[src/rtl/arm_pkg.sv]
`default_nettype none
// ---------------------------------------------------------------------------
// arm_pkg : shared scoreboard types, select constants and default sizes
// Rev 1.0
// ---------------------------------------------------------------------------
package arm_pkg;

  localparam int SB_NUM_REGS = 16;
  localparam int SB_REG_W    = $clog2(SB_NUM_REGS);
  localparam int SB_DEPTH    = 3;
  localparam int FWD_RF      = 0;

  typedef struct packed {
    logic                valid;
    logic [SB_REG_W-1:0] dest;
    logic                load;
  } sb_entry_t;

endpackage
`default_nettype wire

[src/rtl/sb_pending_counter.sv]
`default_nettype none
// ---------------------------------------------------------------------------
// sb_pending_counter : in-flight write count for one architectural register
// Rev 1.0
// ---------------------------------------------------------------------------
module sb_pending_counter #(
  parameter int DEPTH = 3,
  parameter int CNT_W = 2
) (
  input  logic             clk,
  input  logic             rst,
  input  logic             inc,
  input  logic             dec_retire,
  input  logic [CNT_W-1:0] dec_kill,
  output logic [CNT_W-1:0] count
);

  // One spare bit so the bound checks see the true value instead of a wrap.
  logic [CNT_W:0] up;
  logic [CNT_W:0] down;

  assign up   = {1'b0, count} + {{CNT_W{1'b0}}, inc};
  assign down = {1'b0, dec_kill} + {{CNT_W{1'b0}}, dec_retire};

  always_ff @(posedge clk) begin
    if (!rst) begin
      count <= '0;
    end else begin
      count <= CNT_W'(up - down);
    end
  end

`ifndef SYNTHESIS
  a_no_underflow: assert property (@(posedge clk) disable iff (!rst) up >= down);
  a_no_overflow:  assert property (@(posedge clk) disable iff (!rst)
                                   (up - down) <= (CNT_W+1)'(DEPTH));
`endif

endmodule
`default_nettype wire

[src/rtl/reg_scoreboard.sv]
`default_nettype none
// ---------------------------------------------------------------------------
// reg_scoreboard : register-hazard scoreboard, IF/ID stall and forward selects
// Optional feature macro: FORWARDING_EN (stall only on load-use, drive selects)
// Rev 1.0
// ---------------------------------------------------------------------------
module reg_scoreboard
  import arm_pkg::*;
#(
  parameter int NUM_REGS = SB_NUM_REGS,
  parameter int REG_W    = SB_REG_W,
  parameter int DEPTH    = SB_DEPTH,
  parameter int CNT_W    = $clog2(DEPTH + 1),
  parameter int SEL_W    = $clog2(DEPTH + 1)
) (
  input  logic             clk,
  input  logic             rst,
  input  logic             issue_valid,
  input  logic             issue_wb_en,
  input  logic             issue_load,
  input  logic [REG_W-1:0] issue_dest,
  input  logic             src1_valid,
  input  logic [REG_W-1:0] src1,
  input  logic             src2_valid,
  input  logic [REG_W-1:0] src2,
  input  logic [DEPTH-1:0] flush_mask,
  output logic             stall,
  output logic [SEL_W-1:0] fwd_sel1,
  output logic [SEL_W-1:0] fwd_sel2,
  output logic             busy
);

  sb_entry_t                      stage [DEPTH];
  logic [NUM_REGS-1:0][CNT_W-1:0] cnt;
  logic [NUM_REGS-1:0]            inc;
  logic [NUM_REGS-1:0]            dec_retire;
  logic [NUM_REGS-1:0][CNT_W-1:0] dec_kill;
  logic                           accept;

  assign accept = issue_valid & issue_wb_en & ~stall & ~flush_mask[0];
  assign busy   = |cnt;

`ifdef FORWARDING_EN
  logic [SEL_W-1:0] sel1;
  logic [SEL_W-1:0] sel2;
  logic             load1;
  logic             load2;

  // Scan oldest to youngest so the youngest producer overwrites the result.
  always_comb begin
    sel1  = SEL_W'(FWD_RF);
    sel2  = SEL_W'(FWD_RF);
    load1 = 1'b0;
    load2 = 1'b0;
    for (int k = DEPTH - 1; k >= 0; k--) begin
      if (src1_valid && stage[k].valid && stage[k].dest == src1) begin
        sel1  = SEL_W'(k + 1);
        load1 = stage[k].load;
      end
      if (src2_valid && stage[k].valid && stage[k].dest == src2) begin
        sel2  = SEL_W'(k + 1);
        load2 = stage[k].load;
      end
    end
  end

  assign stall    = (sel1 == SEL_W'(1) && load1) || (sel2 == SEL_W'(1) && load2);
  assign fwd_sel1 = sel1;
  assign fwd_sel2 = sel2;
`else
  assign stall    = (src1_valid && cnt[src1] != '0) || (src2_valid && cnt[src2] != '0);
  assign fwd_sel1 = SEL_W'(FWD_RF);
  assign fwd_sel2 = SEL_W'(FWD_RF);
`endif

  always_ff @(posedge clk) begin
    if (!rst) begin
      for (int k = 0; k < DEPTH; k++) begin
        stage[k] <= '0;
      end
    end else begin
      stage[0] <= accept ? sb_entry_t'{valid: 1'b1, dest: issue_dest, load: issue_load} : '0;
      for (int k = 1; k < DEPTH; k++) begin
        stage[k] <= flush_mask[k-1] ? '0 : stage[k-1];
      end
    end
  end

  // A killed entry in the last stage counts as a kill, never also as a retire.
  always_comb begin
    inc        = '0;
    dec_retire = '0;
    dec_kill   = '0;
    for (int r = 0; r < NUM_REGS; r++) begin
      inc[r]        = accept && issue_dest == REG_W'(r);
      dec_retire[r] = stage[DEPTH-1].valid && !flush_mask[DEPTH-1]
                      && stage[DEPTH-1].dest == REG_W'(r);
      for (int k = 0; k < DEPTH; k++) begin
        if (flush_mask[k] && stage[k].valid && stage[k].dest == REG_W'(r)) begin
          dec_kill[r] = dec_kill[r] + CNT_W'(1);
        end
      end
    end
  end

  for (genvar r = 0; r < NUM_REGS; r++) begin : g_cnt
    sb_pending_counter #(
      .DEPTH (DEPTH),
      .CNT_W (CNT_W)
    ) u_cnt (
      .clk        (clk),
      .rst        (rst),
      .inc        (inc[r]),
      .dec_retire (dec_retire[r]),
      .dec_kill   (dec_kill[r]),
      .count      (cnt[r])
    );
  end

`ifndef SYNTHESIS
  logic [NUM_REGS-1:0][CNT_W-1:0] occ;

  always_comb begin
    occ = '0;
    for (int r = 0; r < NUM_REGS; r++) begin
      for (int k = 0; k < DEPTH; k++) begin
        if (stage[k].valid && stage[k].dest == REG_W'(r)) begin
          occ[r] = occ[r] + CNT_W'(1);
        end
      end
    end
  end

  a_cnt_matches_pipe: assert property (@(posedge clk) disable iff (!rst) occ == cnt);
`endif

endmodule
`default_nettype wire

[config.mk]
export PLATFORM = ihp-sg13g2
export DESIGN_NAME = reg_scoreboard
export DESIGN_NICKNAME = d
export VERILOG_FILES = /design/src/rtl/arm_pkg.sv /design/src/rtl/sb_pending_counter.sv /design/src/rtl/reg_scoreboard.sv
export SDC_FILE = /design/constraint.sdc
export NUM_CORES = 1
export LEC_CHECK = 0
export BUFFER_PORTS_ARGS = -buffer_cell sg13g2_buf_4
export CORE_MARGIN = 17
export CORE_UTILIZATION = 41
export CTS_CLUSTER_DIAMETER = 30
export DETAILED_ROUTE_END_ITERATION = 6
export PLACE_DENSITY = 0.67
export SYNTH_ARGS = -nofsm -noshare
export SYNTH_HDL_FRONTEND = slang
export SYNTH_SLANG_ARGS = --single-unit
[constraint.sdc]
create_clock -name clk -period 2.2 [get_ports clk]
set_clock_uncertainty 0.15 [all_clocks]
set_input_delay 0.22 -clock clk [delete_from_list [all_inputs] [get_ports clk]]
set_output_delay 0.22 -clock clk [all_outputs]
set_load 0.1 [all_outputs]
==> impl_results.md, run 1 <==
- Die span in y: 171 µm
- Total track usage: 0.0738
- Antenna-violating nets left: 0
- PostCTS Resize Cnt: 0
- Leakage power: 0.632 µW
- Fraction of layout cells with a size suffix above 1: 0.0939
- Synthesized area per cell: 14.4 µm²
- Initial antenna violation count: 0
- Inserted Diodes: 0
- Max-fanout violation count: 0
- Setup crit end kind: register
- Status: finished, final reports clean
- VDD IR max: 0.00468 V
- Die area: 29300 µm²
- Row count: 35
- Final-report hold violation count: 0
- Worst stage delay on the critical path: 0.22 ns
- Most common cell after layout, fill and taps aside: xnor2_1
- Req. time, crit path: 2.17 ns
- Setup Total Neg Slack: 0 ns
- Cells after Synth: 535
- Routed wl Metal4: 1060 µm
- Placed Instance Area: 8140 µm²
- Grt ovf: 0
- Core area: 18100 µm²
- Cell count after placement: 593
- Most frequent cells in the layout: 63 x xnor2_1, 60 x nor3_1, 49 x and2_1
- Clock Sink Count: 47
- Post-CTS Setup Bufs: 0
- Vias per std cell: 6.51
- RSZ-0062 raised after global routing: no
- Total number of vias: 3949
- Post-Route WL: 15700 µm
- Initial cell density of the core: 0.426
- Critical path, cell by cell: nor2_1 > a21oi_1 > mux4_1 > a22oi_1 > buf_1 > buf_1 > nand4_1 > xnor2_1 > and2_1
- Max Clk Rate: 519 MHz
- WS Path Type: reg2reg
- P per Cell Area: 202 nW/µm²
- Die Wd: 171 µm
- P&R area growth vs syn: 8.04%
- Reg2reg path depth: 9
- Register area share after synthesis: 0.298
- Most numerous cell on the critical path: buf_1
- Slew @ Worst Pin: 0.385 ns
- Slew margin rel.: 0.847
- WP buf/inv: 2
- Final setup violation count: 0
- Startpoint Class: register
- Vias in the first global route: 3814
- Worst Path Arrival: 1.90 ns
- Hold depth: 2
- Crit Path Max Fanout: 8
- Post-DP HPWL: 12800 µm
- Final Instance Area: 8340 µm²
- Synth Register Bits: 47
- Crit path max-delay cell type: nor2_1
- Metal3 wire length: 6210 µm
- Final std cells w/o fill: 607
- Crit path time final: 1.93 ns
- Max_cap viols: 0
- Max-slew violations: 0
- IO Port Bufs: 21
- Cell family with most CP delay: simple AND/OR/NAND/NOR gates
- Hold Crit Class: in2reg
- CTS buffer count: 9
- Library cells used by synthesis: 36
- Largest net degree at the start of global routing: 9
- TritonCTS clock tree: done
- CTS max path bufs: 2
- Clk root buf: buf_4
- Layout net count: 630
- IO Pins: 28
- Post-route DRC: 0
- Tap Cells: 0
- Metal2 wire length: 8390 µm
- Wire length per cell: 25.8 µm
- Final period util: 0.876
- Clock latency on the worst-skew pair: 0.24 ns
- First-pass GRT wire length: 24600 µm
- Clk slew on worst S/H paths: 0.04 ns
- Cell Area, Synth: 7720 µm²
- GPL Wtd Cong: 0.499
- Initial drt markers: 279
- Worst path depth: 9
- First-pass detailed-route iteration total: 5
- Total Power: 1680 µW
- H-tree levels: 3
- Total number of yosys warnings: 2
power breakdown:
group	switching [µW]	internal [µW]
clock	196	152
combinational	109	63.0
sequential	4.95	1160
total	309	1370
routing by layer:
layer / vias to the layer above / share of wire / track usage
Metal1: 2008 / - / -
Metal5: - / 0 / 0
Metal2: 1781 / 0.54 / 0.196
Metal4: 2 / 0.068 / 0.00293
Metal3: 158 / 0.40 / 0.107
state kept, by name (all words and copies together) (netlist names):
| register | flops |
|---|---|
| stage | 15 |
| g_cnt.u_cnt.count | 32 |
path summary, 6_finish.rpt:
path	from	to	slack [ns]
worst max-delay path	g_cnt[7].u_cnt.count[0]$_SDFF_PN0_	g_cnt[4].u_cnt.count[1]$_SDFF_PN0_	0.27
worst min-delay path	issue_dest[0]	stage[0][1]$_SDFF_PN0_	0.03
worst max register to register	g_cnt[7].u_cnt.count[0]$_SDFF_PN0_	g_cnt[4].u_cnt.count[1]$_SDFF_PN0_	0.27
worst min register to register	stage[0][11]$_SDFF_PP0_	stage[0][17]$_SDFF_PP0_	0.15
cell families after synthesis:
| kind of cell | share of synthesized area |
|---|---|
| xor+xnor | 0.175 |
| buf+inv | 0.0759 |
| simple gates | 0.347 |
| compound gates | 0.0818 |
| flops | 0.298 |
| other cells | 0.00188 |
| mux | 0.0198 |
per-stage QoR:
step,hold WS (ns),worst slack [ns],util
after detailed placement,0.137,0.285,0.450
after global placement,0.132,0.335,0.450
after floorplan,0.123,0.236,-
after CTS,0.00165,0.265,0.460
final,0.0304,0.272,0.461
after global routing,0.00171,0.103,0.461
layout make-up:
type	count	area [µm²]
clock buffer	9	131
clock inverter	1	5.44
fill	1139	9760
inverter	19	105
multi-input combinational	423	4810
sequential	47	2300
tie	51	370
timing repair buffer	57	610
cell usage after synthesis:
master,instances,area [µm²]
or2_1,3,27.2
nor2_1,34,247
o21ai_1,15,136
inv_1,18,98.0
buf_4,12,174
buf_8,2,47.2
nor4_1,10,109
a21oi_1,25,227
and2_1,49,445
or3_1,1,12.7
xnor2_1,63,914
nor3_2,10,163
and3_1,4,50.8
a221oi_1,17,247
nand3_1,19,172
dfrbpq_1,47,2300
nand2b_2,1,14.5
tielo,1,7.26
nor4_2,5,109
dlygate4sd2_1,2,29.0
tiehi,1,7.26
and4_1,15,218
nor2_2,4,43.5
buf_1,13,94.3
nand2_1,4,29.0
a22oi_1,2,21.7
buf_2,15,136
nor2b_1,10,90.7
nand2_2,2,21.8
nand4_1,21,229
nand2b_1,10,90.7
xor2_1,30,435
nor3_1,60,544
mux4_1,4,152
inv_2,1,7.26
nand3b_1,5,63.5
repair_timing:
action / CTS / global route
endpoints found under the hold margin: 3 / 1
hold buffers: 3 / 1
endpoints found under the setup margin: 0 / 0
(Power assumes the default switching activity.)
==> inputs of run 2 (changes only) <==
--- a/config.mk
+++ b/config.mk
@@ -8,9 +8,10 @@
 export BUFFER_PORTS_ARGS = -buffer_cell sg13g2_buf_4
 export CORE_MARGIN = 17
 export CORE_UTILIZATION = 41
+export CTS_BUF_LIST = sg13g2_buf_4
 export CTS_CLUSTER_DIAMETER = 30
 export DETAILED_ROUTE_END_ITERATION = 6
-export PLACE_DENSITY = 0.67
+export RECOVER_POWER = 100
 export SYNTH_ARGS = -nofsm -noshare
 export SYNTH_HDL_FRONTEND = slang
 export SYNTH_SLANG_ARGS = --single-unit
==> run 2 against run 1 <==
Clock-buffer cell count is the same. Critical path depth unchanged. Combinational power about the same. Setup slack lost 0.046 ns. First-iteration DRC count increased by 15%. Sequential cell count unchanged. Global-route usage up 0.24 points. Routed wire length is 1.3% higher. Hold slack improved by 0.055 ns. Via count is 1.1% lower. Core utilization is 0.23 points higher. Sequential power barely moved. Critical endpoint is now g_cnt[2].u_cnt.count[1]$_SDFF_PN0_.
==> impl_results.md, run 2 (synthesis results as in run 1) <==
- Top reg by flops: g_cnt.u_cnt.count (unchanged)
- Tap Cells: 0 (unchanged)
- Initial cell density of the core: 0.426 (unchanged)
- Vias in the first global route: 3814 (unchanged)
- Most common cell after layout, fill and taps aside: xnor2_1 (unchanged)
- Grt ovf: 0 (unchanged)
- Final period util: 0.897 (was 0.876)
- Final setup violation count: 0 (unchanged)
- Multi-input logic area: 4810 µm² (unchanged)
- Metal2 wire length: 8710 µm (was 8390 µm)
- WS Path Type: reg2reg (unchanged)
- Clock latency on the worst-skew pair: 0.24 ns (about the same)
- Final core area utilization: 0.463 (was 0.461)
- IO Port Bufs: 21 (unchanged)
- Min Hold Slack: 0.0849 ns (was 0.0304 ns)
- Status: finished, final reports clean (unchanged)
- First-pass GRT wire length: 25200 µm (was 24600 µm)
- Die span in y: 171 µm (unchanged)
- Clk slew on worst S/H paths: 0.05 ns (was 0.04 ns)
- TritonCTS clock tree: done (unchanged)
- Die Wd: 171 µm (unchanged)
- Reg2reg path depth: 9 (unchanged)
- Crit Path Max Fanout: 6 (was 8)
- P per Cell Area: 201 nW/µm² (was 202 nW/µm²)
- Metal3 wire length: 6300 µm (was 6210 µm)
- Worst slack, placed: 0.265 ns (was 0.285 ns)
- Layout net count: 635 (was 630)
- Leakage power: 0.633 µW (was 0.632 µW)
- P&R area growth vs syn: 8.58% (was 8.04%)
- Req. time, crit path: 2.17 ns (about the same)
- Final Instance Area: 8380 µm² (was 8340 µm²)
- Post-route DRC: 0 (unchanged)
- Crit path time final: 1.97 ns (was 1.93 ns)
- Antenna-violating nets left: 0 (unchanged)
- RSZ-0062 raised after global routing: no (unchanged)
- Core area: 18100 µm² (unchanged)
- Slew @ Worst Pin: 0.416 ns (was 0.385 ns)
- Fraction of layout cells with a size suffix above 1: 0.0866 (was 0.0939)
- PostCTS Resize Cnt: 0 (unchanged)
- Hold Crit Class: in2reg (unchanged)
- Register Area: 2300 µm² (unchanged)
- Largest regs: g_cnt.u_cnt.count x32, stage x15 (unchanged)
- Clock Sink Count: 47 (unchanged)
- GPL Wtd Cong: 0.478 (was 0.499)
- Row count: 35 (unchanged)
- Hold depth: 3 (was 2)
- Most frequent cells in the layout: 63 x xnor2_1, 60 x nor3_1, 49 x and2_1 (unchanged)
- Clk root buf: buf_4 (unchanged)
- Fin worst setup slack: 0.226 ns (was 0.272 ns)
- CTS buffer count: 9 (unchanged)
- Largest net degree at the start of global routing: 9 (unchanged)
- Worst Path Arrival: 1.95 ns (was 1.90 ns)
- IO Pins: 28 (unchanged)
- Max-fanout violation count: 0 (unchanged)
- Total track usage: 0.0762 (was 0.0738)
- Post-DP HPWL: 13200 µm (was 12800 µm)
- Max-slew violations: 0 (unchanged)
- Initial antenna violation count: 0 (unchanged)
- Vias per std cell: 6.38 (was 6.51)
- Fill count: 1128 (was 1139)
- Initial drt markers: 321 (was 279)
- Inserted Diodes: 0 (unchanged)
- First-pass detailed-route iteration total: 5 (unchanged)
- VDD IR max: 0.00243 V (was 0.00468 V)
- Die area: 29300 µm² (unchanged)
- Slew margin rel.: 0.834 (was 0.847)
- Max_cap viols: 0 (unchanged)
- Post-Route WL: 15900 µm (was 15700 µm)
- Routed wl Metal4: 859 µm (was 1060 µm)
- Wire length per cell: 25.9 µm (was 25.8 µm)
- Setup crit end kind: register (unchanged)
- Total number of vias: 3905 (was 3949)
- H-tree levels: 3 (unchanged)
- CTS max path bufs: 2 (unchanged)
- Setup Total Neg Slack: 0 ns (unchanged)
- Startpoint Class: register (unchanged)
- Max reg flops: 32 (unchanged)
- Placed Instance Area: 8200 µm² (was 8140 µm²)
- Final-report hold violation count: 0 (unchanged)
- Max Clk Rate: 507 MHz (was 519 MHz)
## run 2: timing repair
| item | in CTS | in global routing |
|---|---|---|
| hold endpoints to repair | 4 | 1 |
| hold buffers | 4 | 1 |
| setup buffers | 0 | 0 |
## run 2: worst paths after layout
kind | startpoint | end | slack, ns
setup / recovery | g_cnt[7].u_cnt.count[0]$_SDFF_PN0_ | g_cnt[2].u_cnt.count[1]$_SDFF_PN0_ | 0.23
hold / removal | flush_mask[1] | stage[0][14]$_SDFF_PP0_ | 0.08
setup reg to reg | g_cnt[7].u_cnt.count[0]$_SDFF_PN0_ | g_cnt[2].u_cnt.count[1]$_SDFF_PN0_ | 0.23
hold reg to reg | stage[0][7]$_SDFF_PP0_ | stage[0][13]$_SDFF_PP0_ | 0.15
## run 2: routing by layer
metal | part of all wire | GRT usage
Metal2 | 0.55 | 0.200
Metal3 | 0.40 | 0.111
Metal4 | 0.054 | 0.00432
Metal5 | 0 | 0
## run 2: worst max-delay path, cell delays in order, from the launching register on
cell and delay [ns]:
dfrbpq_1 0.20, nor2_1 0.22, a21oi_1 0.13, mux4_1 0.22
a22oi_1 0.24, buf_1 0.21, buf_1 0.14, nand4_1 0.14
xnor2_1 0.13, and2_1 0.08
## run 2: power by group
group	internal, µW	switching [µW]
registers	1160	4.82
clock network	152	196
logic	63.1	110
## run 2: metrics by stage
| stage | cells | power [µW] |
|---|---|---|
| 2_1_floorplan | 584 | 1300 |
| 3_3_place_gp | 597 | 1350 |
| 3_5_place_dp | 597 | 1350 |
| 4_1_cts | 611 | 1710 |
| 5_1_grt | 612 | 1750 |
| 6_report | 612 | 1690 |
## run 2: layout make-up
cell class | count | area share
Clock inverter | 1 | 0.000650
Tie cell | 51 | 0.0442
Sequential cell | 47 | 0.275
Multi-Input combinational cell | 423 | 0.574
Timing Repair Buffer | 62 | 0.0777
Inverter | 19 | 0.0126
Clock buffer | 9 | 0.0156
==> inputs of run 3 (changes only) <==
--- a/config.mk
+++ b/config.mk
@@ -7,10 +7,11 @@
 export LEC_CHECK = 0
 export BUFFER_PORTS_ARGS = -buffer_cell sg13g2_buf_4
 export CORE_MARGIN = 17
-export CORE_UTILIZATION = 41
+export CORE_UTILIZATION = 50
 export CTS_BUF_LIST = sg13g2_buf_4
 export CTS_CLUSTER_DIAMETER = 30
 export DETAILED_ROUTE_END_ITERATION = 6
+export PLACE_DENSITY = 0.68
 export RECOVER_POWER = 100
 export SYNTH_ARGS = -nofsm -noshare
 export SYNTH_HDL_FRONTEND = slang
==> run 3 against run 2 <==
First-iteration DRC count shrank 2.8%. Register-to-register slack improved by 0.08 ns. Critical path type is now reg2out. Hold slack worse by 0.060 ns. Setup slack better by 0.026 ns. Final cell count rose by 0.82%. Routed wire length down 0.95%. Via count decreased by 0.69%. Global-route usage up 1.3 points. Non-clock buffer count is 5 higher. Core utilization increased by 9.9 points. Largest power group unchanged.
==> impl_results.md, run 3 (synthesis results as in run 1) <==
- GPL Wtd Cong: 0.509 (was 0.478)
- Largest regs: g_cnt.u_cnt.count x32, stage x15 (unchanged)
- Routing usage on Metal3: 0.127 (was 0.111)
- Initial antenna violation count: 0 (unchanged)
- Grt ovf: 0 (unchanged)
- P&R area growth vs syn: 9.03% (was 8.58%)
- Setup Total Neg Slack: 0 ns (unchanged)
- Post-route DRC: 0 (unchanged)
- Final period util: 0.885 (was 0.897)
- WS Path Type: reg2out (was reg2reg)
- VDD IR max: 0.00484 V (was 0.00243 V)
- Final setup violation count: 0 (unchanged)
- Vias per std cell: 6.29 (was 6.38)
- Reg2reg path depth: 10 (was 9)
- Metal3 wire length: 6190 µm (was 6300 µm)
- Worst Path Arrival: 1.58 ns (was 1.95 ns)
- Die span in y: 158 µm (was 171 µm)
- Total number of vias: 3878 (was 3905)
- Worst hold start: issue_dest[0] (was flush_mask[1])
- CTS buffer count: 9 (unchanged)
- Row count: 32 (was 35)
- Antenna-violating nets left: 0 (unchanged)
- IO Port Bufs: 21 (unchanged)
- Tap Cells: 0 (unchanged)
- Clock latency on the worst-skew pair: 0.24 ns (about the same)
- Gr busiest metal: Metal2 (unchanged)
- Clock Sink Count: 47 (unchanged)
- Crit Path Max Fanout: 5 (was 6)
- PostCTS Resize Cnt: 0 (unchanged)
- Metal4 GRT Util: 0.00385 (was 0.00432)
- Metal2 wire length: 8660 µm (was 8710 µm)
- Clk slew on worst S/H paths: 0.05 ns (about the same)
- P per Cell Area: 200 nW/µm² (was 201 nW/µm²)
- Inserted Diodes: 0 (unchanged)
- Clk root buf: buf_4 (unchanged)
- Setup crit end kind: output pin (was register)
- Total track usage: 0.0887 (was 0.0762)
- RSZ-0062 raised after global routing: no (unchanged)
- Max Clk Rate: 513 MHz (was 507 MHz)
- CTS max path bufs: 2 (unchanged)
- Initial drt markers: 312 (was 321)
- Vias in the first global route: 3847 (was 3814)
- Req. time, crit path: 1.83 ns (was 2.17 ns)
- Hold Crit Class: in2reg (unchanged)
- Post-DP HPWL: 13000 µm (was 13200 µm)
- Reg2Reg Launch Point: g_cnt[11].u_cnt.count[0]$_SDFF_PN0_ (was g_cnt[7].u_cnt.count[0]$_SDFF_PN0_)
- Final core area utilization: 0.562 (was 0.463)
- Worst flop-to-flop path endpoint: g_cnt[4].u_cnt.count[1]$_SDFF_PN0_ (was g_cnt[2].u_cnt.count[1]$_SDFF_PN0_)
- Max-fanout violation count: 0 (unchanged)
- Die Wd: 158 µm (was 171 µm)
- Status: finished, final reports clean (unchanged)
- Wire length per cell: 25.5 µm (was 25.9 µm)
- Cell count after placement: 600 (was 597)
- Post-Route WL: 15700 µm (was 15900 µm)
- Layout net count: 640 (was 635)
- Final-report hold violation count: 0 (unchanged)
- Slew margin rel.: 0.834 (about the same)
- Hold depth: 2 (was 3)
- Largest net degree at the start of global routing: 9 (unchanged)
- Max reg flops: 32 (unchanged)
- Worst R2R Setup Slack: 0.31 ns (was 0.23 ns)
- Core area: 15000 µm² (was 18100 µm²)
- Crit path time final: 1.95 ns (was 1.97 ns)
- Leakage power: 0.435 µW (was 0.633 µW)
- IO Pins: 28 (unchanged)
- Startpoint Class: register (unchanged)
- Die area: 25000 µm² (was 29300 µm²)
- Worst Hold Path EP: stage[0][1]$_SDFF_PN0_ (was stage[0][14]$_SDFF_PP0_)
- Max-slew violations: 0 (unchanged)
- Metal2 GRT Util: 0.237 (was 0.200)
- TritonCTS clock tree: done (unchanged)
- Most common cell after layout, fill and taps aside: xnor2_1 (unchanged)
- Max_cap viols: 0 (unchanged)
- First-pass detailed-route iteration total: 4 (was 5)
- Top reg by flops: g_cnt.u_cnt.count (unchanged)
- Most frequent cells in the layout: 63 x xnor2_1, 60 x nor3_1, 49 x and2_1 (unchanged)
- H-tree levels: 3 (unchanged)
- First-pass GRT wire length: 25200 µm (about the same)
- Fraction of layout cells with a size suffix above 1: 0.0875 (was 0.0866)
- Routed wl Metal4: 855 µm (was 859 µm)
- Slew @ Worst Pin: 0.415 ns (was 0.416 ns)
- Final std cells w/o fill: 617 (was 612)
- Initial cell density of the core: 0.515 (was 0.426)
[run 3: worst max-delay path: stages (launching register included)]
cell	delay [ns]
dfrbpq_1	0.22
nor2_1	0.22
a21oi_1	0.12
mux4_1	0.20
a22oi_1	0.08
buf_1	0.14
buf_1	0.11
nand2_1	0.08
buf_4	0.16
[run 3: worst max-delay path by stage]
stage,startpoint,endpoint
floorplan,src1[2],stage[0][1]$_SDFF_PN0_
global placement,src2[1],g_cnt[9].u_cnt.count[1]$_SDFF_PN0_
detailed placement,src2[1],g_cnt[15].u_cnt.count[1]$_SDFF_PN0_
CTS,g_cnt[11].u_cnt.count[0]$_SDFF_PN0_,stall
global route,g_cnt[11].u_cnt.count[0]$_SDFF_PN0_,stall
finish,g_cnt[11].u_cnt.count[0]$_SDFF_PN0_,stall
[run 3: cell type report]
class,count,area (µm²)
tie cells,51,370
flip-flops and latches,47,2300
fillers,881,6570
repair buffers,67,686
clock buffers,9,131
clock inverters,1,5.44
inverters,19,105
multi-input cells,423,4810
[run 3: routing by layer]
metal,vias up,part of all wire
Metal1,2019,-
Metal2,1707,0.55
Metal3,150,0.39
Metal4,2,0.054
Metal5,-,0.00070
[run 3: repair_timing]
item / CTS / global route
hold endpoints to repair: 2 / 2
setup buffers: 0 / 3
setup endpoints to repair: 0 / 1
hold buffers: 2 / 2
[run 3: power breakdown]
part	internal, µW	switching, µW
Sequential	1160	4.68
Combinational	65.1	110
Clock	152	191
[run 3: metrics by stage]
stage | hold WS [ns] | area [µm²] | power [µW] | setup slack (ns)
final | 0.0253 | 8410 | 1680 | 0.253
after detailed placement | 0.135 | 8200 | 1350 | 0.249
after CTS | 0.000440 | 8370 | 1690 | 0.118
after floorplan | 0.123 | 8070 | 1300 | 0.236
after global routing | 0.00337 | 8410 | 1740 | 0.103
after global placement | 0.132 | 8200 | 1350 | 0.297
